`src/rtl/ssc_seq_ctrl.sv`:
```
`default_nettype none
// ============================================================================
// Module   : ssc_seq_ctrl
// Purpose  : Multi-cycle sequencer for the snack-shopping calculator.
//            It accepts one purchase over a valid/ready handshake and checks
//            the 16-digit card number with the Luhn rule, one digit pair per
//            cycle. While it does that, it forms the eight item totals with
//            one shared multiplier. It then buys greedily, most expensive
//            item first, with one max-select and one subtractor per cycle.
// Ports    : clk, rst_n          - clock, asynchronous active-low reset
//            in_valid / in_ready - input handshake (ready only when idle)
//            card_num[63:0]      - 16 BCD digits, [63:60] leftmost
//            input_money[8:0]    - money inserted
//            snack_num[31:0]     - eight 4-bit quantities, item i = [4i+3:4i]
//            price[31:0]         - eight 4-bit unit prices, item i = [4i+3:4i]
//            out_valid           - one-cycle result strobe
//            out_ok              - card passed Luhn
//            out_change[8:0]     - remaining money
//            out_bought[7:0]     - bit i set if item i was purchased
// Revision : 1.0 - initial release
// ============================================================================
module ssc_seq_ctrl (
  input  logic        clk,
  input  logic        rst_n,
  input  logic        in_valid,
  output logic        in_ready,
  input  logic [63:0] card_num,
  input  logic [8:0]  input_money,
  input  logic [31:0] snack_num,
  input  logic [31:0] price,
  output logic        out_valid,
  output logic        out_ok,
  output logic [8:0]  out_change,
  output logic [7:0]  out_bought
);

  typedef enum logic [2:0] {
    S_IDLE   = 3'd0,
    S_CHECK  = 3'd1,
    S_DECIDE = 3'd2,
    S_BUY    = 3'd3,
    S_OUT    = 3'd4
  } state_t;

  state_t      state_q, state_d;
  logic [2:0]  step_q, step_d;
  logic [63:0] card_q, card_d;
  logic [31:0] snack_q, snack_d;
  logic [31:0] price_q, price_d;
  logic [8:0]  money_q, money_d;
  logic [7:0]  sum_q, sum_d;
  logic        bad_q, bad_d;
  logic [7:0]  considered_q, considered_d;
  logic [7:0]  bought_q, bought_d;
  logic [7:0]  total_q [8];
  logic [7:0]  total_d [8];
  logic        out_valid_q, out_valid_d;
  logic        out_ok_q, out_ok_d;
  logic [8:0]  out_change_q, out_change_d;
  logic [7:0]  out_bought_q, out_bought_d;

  // ---------------------------------------------------------------------------
  // Luhn digit slice. The card register is shifted left one byte per CHECK
  // step, so the current pair always sits in the top byte: [63:60] is the
  // doubled digit (nibble 15-2k) and [59:56] the plain digit (nibble 14-2k).
  // ---------------------------------------------------------------------------
  logic [3:0] dbl_nib;
  logic [3:0] pln_nib;
  logic [4:0] dbl_raw;
  logic [4:0] dbl_adj;
  logic [7:0] luhn_add;
  logic       nib_bad;

  assign dbl_nib  = card_q[63:60];
  assign pln_nib  = card_q[59:56];
  assign dbl_raw  = {dbl_nib, 1'b0};
  assign dbl_adj  = (dbl_raw > 5'd9) ? (dbl_raw - 5'd9) : dbl_raw;
  assign luhn_add = {3'b000, dbl_adj} + {4'b0000, pln_nib};
  assign nib_bad  = (dbl_nib > 4'd9) || (pln_nib > 4'd9);

  // ---------------------------------------------------------------------------
  // Shared multiplier. Quantity and price registers shift right one nibble per
  // CHECK step, so item k is always in the low nibble at step k.
  // ---------------------------------------------------------------------------
  logic [7:0] mul_a;
  logic [7:0] mul_b;
  logic [7:0] item_total;

  assign mul_a      = {4'b0000, snack_q[3:0]};
  assign mul_b      = {4'b0000, price_q[3:0]};
  assign item_total = mul_a * mul_b;

  // ---------------------------------------------------------------------------
  // Shared max-select over unconsidered items. The strict '>' keeps the first
  // (lowest-index) item on a tie.
  // ---------------------------------------------------------------------------
  logic       sel_found;
  logic [2:0] sel_idx;
  logic [7:0] sel_total;

  always_comb begin
    sel_found = 1'b0;
    sel_idx   = 3'd0;
    sel_total = 8'd0;
    for (int i = 0; i < 8; i++) begin
      if (!considered_q[i] && (!sel_found || (total_q[i] > sel_total))) begin
        sel_found = 1'b1;
        sel_idx   = 3'(i);
        sel_total = total_q[i];
      end
    end
  end

  logic card_pass;
  logic can_buy;

  assign card_pass = !bad_q && ((sum_q % 8'd10) == 8'd0);
  // Compare guards the subtraction, so money never underflows.
  assign can_buy   = sel_found && (sel_total != 8'd0) && (money_q >= {1'b0, sel_total});

  assign in_ready = (state_q == S_IDLE);

  // ---------------------------------------------------------------------------
  // Next-state and datapath
  // ---------------------------------------------------------------------------
  always_comb begin
    state_d      = state_q;
    step_d       = step_q;
    card_d       = card_q;
    snack_d      = snack_q;
    price_d      = price_q;
    money_d      = money_q;
    sum_d        = sum_q;
    bad_d        = bad_q;
    considered_d = considered_q;
    bought_d     = bought_q;
    for (int i = 0; i < 8; i++) begin
      total_d[i] = total_q[i];
    end
    // Result registers are a one-cycle pulse; they fall back to zero unless
    // the state machine is entering OUT on this edge.
    out_valid_d  = 1'b0;
    out_ok_d     = 1'b0;
    out_change_d = 9'd0;
    out_bought_d = 8'd0;

    case (state_q)
      S_IDLE: begin
        if (in_valid) begin
          card_d       = card_num;
          snack_d      = snack_num;
          price_d      = price;
          money_d      = input_money;
          step_d       = 3'd0;
          sum_d        = 8'd0;
          bad_d        = 1'b0;
          considered_d = 8'd0;
          bought_d     = 8'd0;
          state_d      = S_CHECK;
        end
      end

      S_CHECK: begin
        sum_d           = sum_q + luhn_add;
        bad_d           = bad_q | nib_bad;
        total_d[step_q] = item_total;
        card_d          = {card_q[55:0], 8'd0};
        snack_d         = {4'd0, snack_q[31:4]};
        price_d         = {4'd0, price_q[31:4]};
        step_d          = step_q + 3'd1;
        if (step_q == 3'd7) begin
          state_d = S_DECIDE;
        end
      end

      S_DECIDE: begin
        step_d = 3'd0;
        if (card_pass) begin
          state_d = S_BUY;
        end else begin
          state_d      = S_OUT;
          out_valid_d  = 1'b1;
          out_ok_d     = 1'b0;
          out_change_d = money_q;
          out_bought_d = 8'd0;
        end
      end

      S_BUY: begin
        considered_d[sel_idx] = 1'b1;
        if (can_buy) begin
          money_d           = money_q - {1'b0, sel_total};
          bought_d[sel_idx] = 1'b1;
        end
        step_d = step_q + 3'd1;
        if (step_q == 3'd7) begin
          state_d      = S_OUT;
          out_valid_d  = 1'b1;
          out_ok_d     = 1'b1;
          out_change_d = money_d;
          out_bought_d = bought_d;
        end
      end

      S_OUT: begin
        state_d = S_IDLE;
      end

      default: begin
        state_d = S_IDLE;
      end
    endcase
  end

  // ---------------------------------------------------------------------------
  // State register
  // ---------------------------------------------------------------------------
  always_ff @(posedge clk or negedge rst_n) begin
    if (!rst_n) begin
      state_q      <= S_IDLE;
      step_q       <= 3'd0;
      card_q       <= 64'd0;
      snack_q      <= 32'd0;
      price_q      <= 32'd0;
      money_q      <= 9'd0;
      sum_q        <= 8'd0;
      bad_q        <= 1'b0;
      considered_q <= 8'd0;
      bought_q     <= 8'd0;
      for (int i = 0; i < 8; i++) begin
        total_q[i] <= 8'd0;
      end
      out_valid_q  <= 1'b0;
      out_ok_q     <= 1'b0;
      out_change_q <= 9'd0;
      out_bought_q <= 8'd0;
    end else begin
      state_q      <= state_d;
      step_q       <= step_d;
      card_q       <= card_d;
      snack_q      <= snack_d;
      price_q      <= price_d;
      money_q      <= money_d;
      sum_q        <= sum_d;
      bad_q        <= bad_d;
      considered_q <= considered_d;
      bought_q     <= bought_d;
      for (int i = 0; i < 8; i++) begin
        total_q[i] <= total_d[i];
      end
      out_valid_q  <= out_valid_d;
      out_ok_q     <= out_ok_d;
      out_change_q <= out_change_d;
      out_bought_q <= out_bought_d;
    end
  end

  assign out_valid  = out_valid_q;
  assign out_ok     = out_ok_q;
  assign out_change = out_change_q;
  assign out_bought = out_bought_q;

endmodule
`default_nettype wire

```
`config.mk`:
```
export PLATFORM = asap7
export DESIGN_NAME = ssc_seq_ctrl
export DESIGN_NICKNAME = d
export VERILOG_FILES = /design/src/rtl/ssc_seq_ctrl.sv
export SDC_FILE = /design/constraint.sdc
export NUM_CORES = 1
export LEC_CHECK = 0
export BUFFER_PORTS_ARGS = -buffer_cell BUFx2_ASAP7_75t_R
export CAP_MARGIN = 40
export CORE_MARGIN = 1.5
export CORE_UTILIZATION = 43
export CORNER = TC
export DETAILED_ROUTE_END_ITERATION = 7
export PLACE_DENSITY = 0.65
export SLEW_MARGIN = 20
export SYNTH_ARGS = -nofsm -noshare
export SYNTH_HDL_FRONTEND = slang
export SYNTH_SLANG_ARGS = --single-unit
```
`constraint.sdc`:
```
# times in ps, capacitances in fF
create_clock -name clk -period 1670 [get_ports clk]
set_input_delay 334 -clock clk [delete_from_list [all_inputs] [get_ports clk]]
set_output_delay 334 -clock clk [all_outputs]
set_load 3 [all_outputs]
```
==> impl_results.md, run 1 <==
- Die height: 27.6 um
- Synth area leaders: DFFASRHQNx1, NAND2x1, OA211x2
- Slew Limit Headroom: 0.299
- Worst Skew: 9.08 ps
- Measured slew at the worst slew-check pin: 224 ps
- Global route total overflow: 0
- CP max stage cell: DFFASRHQNx1
- Hold crit path type: flop to flop
- Initial DRT Pass Iterations: 4
- Fmax: 601 MHz
- WL M3: 3.17 mm
- Final WL: 6.30 mm
- PortBufs: 159
- CTS tree: built
- Post-route DRC: 0
- CORE AREA: 597 um^2
- First-pass GRT wire length: 9.62 mm
- Largest net degree at the start of global routing: 115
- Finished Core Util: 0.512
- RSZ-0062 raised after global routing: yes
- Status: complete, no violations
- Worst Path Arrival: 1738 ps
- Clock Path Buffers: 3
- Most common cell in the synthesized netlist: DFFASRHQNx1
- Worst Path Buf+Inv: 11
- FFs w/ async S/R, synth: 1.00
- Setup ws final: 6.24 ps
- Layout Nets: 2531
- Fin crit period: 1664 ps
- Setup Viol. Count Final: 0
- Vias in the first global route: 17800
- Synth Instances: 1913
- Commonest cells in the netlist: DFFASRHQNx1, NAND2x1, INVx1
- Wire per inst: 2.46 um
- Iter 0 DRT Violations: 568
- Vias post-DR: 20200
- Vias per Instance: 7.88
- M4 wire length: 648 um
- Average size of a mapped cell: 0.136 um^2
- Detailed placement HPWL: 4.69 mm
- Critical path endpoint category: flop
- Fraction of layout cells with a size suffix above 1: 0.367
- Worst-Skew Late Latency: 86 ps
- Root buffer cell: BUFx8
- Setup crit start kind: flop
- Pins Over Slew Limit: 0
- Total CTS buffers: 16
- Die Area: 762 um^2
- Total clock sinks: 251
- Mapped Area: 260 um^2
- Crit-path most repeated cell: BUFx3
- Max cap viols: 0
- Clock Pin Slew Worst Setup and Hold Paths: 18 ps
- Initial Util: 0.436
- Register bit total from synthesis: 251
- Crit Path Max Fanout: 8
- Synth cell types: 50
- CP required: 1745 ps
- ANT cells: 0
- Top cell type's share of synthesized area: 0.366
- M2 WL: 2.32 mm
- CP delay by family, top: compound AO/OA/AOI/OAI gates
- RD Place Congestion: 0.612
- Core Rows: 90
- Tcrit/Tclk final: 0.996
- Ys flop type: DFFASRHQNx1
- Overall routing resource usage: 0.0948
- Setup CP Type: flop to flop
- Hold Violations, Final: 0
- CP peak stage delay: 68 ps
- Dpl ws: -11.0 ps
- H-tree levels: 1
- Die width: 27.6 um
- Sequential element share of the synthesized area: 0.366
- Synth warn: 1
- I/O Pins: 160
- Layout area overhead: 17.6%
- Final ANT Viol Nets: 0
- Cell taking the most area after synthesis: DFFASRHQNx1
path summary, 6_finish.rpt:
check                            start             to  slack (ps)  depth (start not counted)
setup / recovery           total_q[50]     money_q[0]           6                         54
hold / removal              price_q[7]     price_q[7]          56                          1
setup reg to reg           total_q[50]     money_q[0]           6                         54
hold reg to reg             price_q[7]     price_q[7]          56                          1
max in group asynchronous        rst_n    snack_q[21]        1187                          4
min in group asynchronous        rst_n  out_bought[6]         257                          1
sequential cells by signal, summed over array words and instances (netlist names):
| name | flops |
|---|---|
| card_q | 64 |
| total_q | 64 |
| price_q | 32 |
| snack_q | 32 |
| money_q | 9 |
| out_change | 9 |
| bought_q | 8 |
| considered_q | 8 |
| out_bought | 8 |
| sum_q | 8 |
| state_q | 3 |
| step_q | 3 |
| bad_q | 1 |
| out_ok | 1 |
| out_valid | 1 |
kinds of logic after synthesis:
logic type / after synthesis / synth area share
xor+xnor: 39 / 0.0242
buf+inv: 310 / 0.0715
fa+ha+maj: 30 / 0.0193
flops: 251 / 0.366
other cells: 1 / 0.000168
compound gates: 683 / 0.309
simple gates: 599 / 0.210
layout make-up:
type	count	area (um^2)
Clock inverter	4	0.365
Fill cell	2990	291
Timing Repair Buffer	335	31.9
Multi-Input combinational cell	1354	149
Tie cell	251	11.0
Sequential cell	251	95.1
Clock buffer	24	6.17
Tap cell	180	5.25
Inverter	167	7.36
metrics by stage:
step	setup TNS, ps	cell area, um^2	cells	hold WS (ps)
detailed placement	-138	289	2461	56.9
global route	-663	306	2566	57.7
CTS	0	296	2494	56.4
global placement	0	286	2451	56.4
floorplan	-919	272	2163	55.1
finish	0	306	2566	56.2
metal layers:
layer / share of wire / GRT usage / vias to the layer above
M7: 0 / 0 / -
M1: - / - / 7420
M4: 0.10 / 0.0211 / 163
M2: 0.37 / 0.225 / 11400
M6: 0 / 0 / 0
M5: 0.026 / 0.0157 / 0
M3: 0.50 / 0.198 / 1255
placed cells by master (no fill, tap or decap), types with 6 or more instances in the layout:
cell / instances
TIEHIx1: 251
AO32x1: 39
AOI211x1: 6
OR2x2: 42
BUFx2: 161
DFFASRHQNx1: 251
OAI22x1: 13
AND4x1: 19
NAND3x1: 9
AO21x1: 80
OA211x2: 153
AOI21x1: 133
BUFx6f: 27
OR3x1: 73
NAND2x1: 223
INVx1: 164
AND3x1: 48
OAI21x1: 36
NOR3x1: 7
BUFx3: 133
NOR2x1: 54
BUFx16f: 21
OA21x2: 121
AO221x1: 22
AND2x2: 71
AO22x1: 16
BUFx8: 9
AO21x2: 13
AOI22x1: 18
NOR2x2: 6
AO211x2: 9
OR4x1: 21
MAJx2: 15
AO31x2: 7
XOR2x2: 8
FAx1: 15
XNOR2x2: 29
timing repair:
action | CTS | global route
hold buffers | 0 | 0
resized for setup | 3 | 48
gates cloned | 1 | 7
setup endpoints to repair | 31 | 34
pin swaps | 1 | 66
setup buffers | 4 | 63
Power of run 1 is left out: the tool's default activity adds up to more than one toggle a clock period on the data nets, which glitch-free logic cannot reach.
==> inputs of run 2 (changes only) <==
Settings changed: BUFFER_PORTS_ARGS -buffer_cell BUFx2_ASAP7_75t_R to unset, DONT_BUFFER_PORTS set to 1, PLACE_DENSITY 0.65 to 0.62.
==> run 2 against run 1 <==
  * The flow now finishes with violations (setup timing)
  * Die area is the same
  * Via count decreased by 3.1%
  * Utilization down 2.7 points
  * Flip-flop and latch count did not move
  * Largest cell class unchanged
==> impl_results.md, run 2 (synthesis results as in run 1) <==
- Status: finished with violations
- Failing checks: setup timing
- Iter 0 DRT Violations: 781
- ANT cells: 0
- Max cap viols: 0
- Wire per inst: 2.66 um
- Worst-Skew Late Latency: 89 ps
- M4 wire length: 610 um
- Layout area overhead: 11.5%
- Hold crit path type: flop to flop
- Final WL: 6.33 mm
- CP delay by family, top: compound AO/OA/AOI/OAI gates
- Total clock sinks: 251
- Detailed placement HPWL: 4.62 mm
- Flop-to-flop setup slack: -1 ps
- Final ANT Viol Nets: 0
- Largest regs: card_q x64, total_q x64
- Cts hold-fix bufs: 0
- Total CTS buffers: 17
- Die width: 27.6 um
- Die Area: 762 um^2
- CP peak stage delay: 77 ps
- Crit-path most repeated cell: OA211x2
- Post-route DRC: 0
- Clock Pin Slew Worst Setup and Hold Paths: 17 ps
- Setup crit start kind: flop
- Setup Viol. Count Final: 1
- First-pass GRT wire length: 9.48 mm
- CP required: 1747 ps
- Worst Skew: 8.65 ps
- Setup ws final: -1.40 ps
- Hold Violations, Final: 0
- TNS Setup: -1.40 ps
- Global route total overflow: 0
- Worst Path Buf+Inv: 8
- Fmax: 598 MHz
- Pins Over Slew Limit: 0
- CP max stage cell: DFFASRHQNx1
- Largest net degree at the start of global routing: 156
- Tcrit/Tclk final: 1.00
- Reg2Reg Launch Point: considered_q[0]
- WL M3: 3.18 mm
- Clock Path Buffers: 3
- CORE AREA: 597 um^2
- CTS tree: built
- Min-delay src: price_q[17]
- PortBufs: 0
- M2 WL: 2.36 mm
- Fraction of layout cells with a size suffix above 1: 0.308
- Crit Path Max Fanout: 8
- Vias post-DR: 19600
- Most frequent cells in the layout: DFFASRHQNx1, TIEHIx1, NAND2x1
- Root buffer cell: BUFx8
- Vias per Instance: 8.25
- Layout Nets: 2340
- Overall routing resource usage: 0.0944
- Critical path endpoint category: flop
- I/O Pins: 160
- Setup crit start: considered_q[0]
- Fin crit period: 1671 ps
- Vias in the first global route: 17000
- Initial DRT Pass Iterations: 4
- Finished layout cell area: 290 um^2
- Final hold slack: 56.2 ps
- Worst Path Arrival: 1749 ps
- Setup CP Type: flop to flop
- Die height: 27.6 um
- Slew Limit Headroom: 0.231
- RSZ-0062 raised after global routing: yes
- H-tree levels: 1
- Fill cells: 2956
- Initial Util: 0.436
- Core Rows: 90
- RD Place Congestion: 0.609
- Measured slew at the worst slew-check pin: 246 ps
- DP Area: 275 um^2
[run 2: cell count changes in the layout (fill, tap and decap cells not counted), sizes merged]
| cell | before | now |
|---|---|---|
| BUF | 359 | 163 |
| CKINVDC | 0 | 2 |
| AO31 | 7 | 8 |
| OA21 | 121 | 120 |
| INV | 171 | 173 |
| AO221 | 24 | 25 |
| OA31 | 2 | 3 |
[run 2: worst paths after layout]
check | depth (start not counted) | to
setup / recovery | 50 | out_change[6]
hold reg to reg | 1 | price_q[17]
setup reg to reg | 50 | out_change[6]
min in group asynchronous | 0 | bought_q[1]
hold / removal | 1 | price_q[17]
max in group asynchronous | 2 | snack_q[21]
[run 2: final cells by class]
cell class / instances / area [um^2] / area share
Clock inverter: 8 / 1.34 / 0.00463
Sequential cell: 251 / 95.1 / 0.328
Timing Repair Buffer: 141 / 15.6 / 0.0537
Tie cell: 251 / 11.0 / 0.0379
Clock buffer: 22 / 5.85 / 0.0202
Inverter: 167 / 7.36 / 0.0254
Tap cell: 180 / 5.25 / 0.0181
Multi-Input combinational cell: 1356 / 148 / 0.512
[run 2: metal layers]
| layer | up-vias | track usage | share of wire |
|---|---|---|---|
| M7 | - | 0 | 0 |
| M6 | 0 | 0 | 0 |
| M5 | 4 | 0.0171 | 0.027 |
| M4 | 161 | 0.0258 | 0.096 |
| M3 | 1183 | 0.194 | 0.50 |
| M2 | 11200 | 0.222 | 0.37 |
| M1 | 7047 | - | - |
[run 2: worst register-to-register path, delay by kind of cell (launching register included)]
kind | cells | stage delay, ps
simple gates | 12 | 462
compound gates | 26 | 784
buf+inv | 8 | 201
fa+ha+maj | 1 | 22
flops | 1 | 77
xor+xnor | 3 | 115
[run 2: stage by stage]
step,setup slack [ps],util,std cells
floorplan,-39.9,-,2163
global placement,6.54,0.457,2276
detailed placement,-12.7,0.461,2283
CTS,1.24,0.476,2329
global route,-40.4,0.486,2376
finish,-1.40,0.486,2376
[run 2: timing repair]
item	CTS	global route
pin swaps	6	50
resized for setup	9	24
setup endpoints to repair	33	34
cloned	3	10
setup buffers	13	36
Power of run 2 is left out for the same reason.
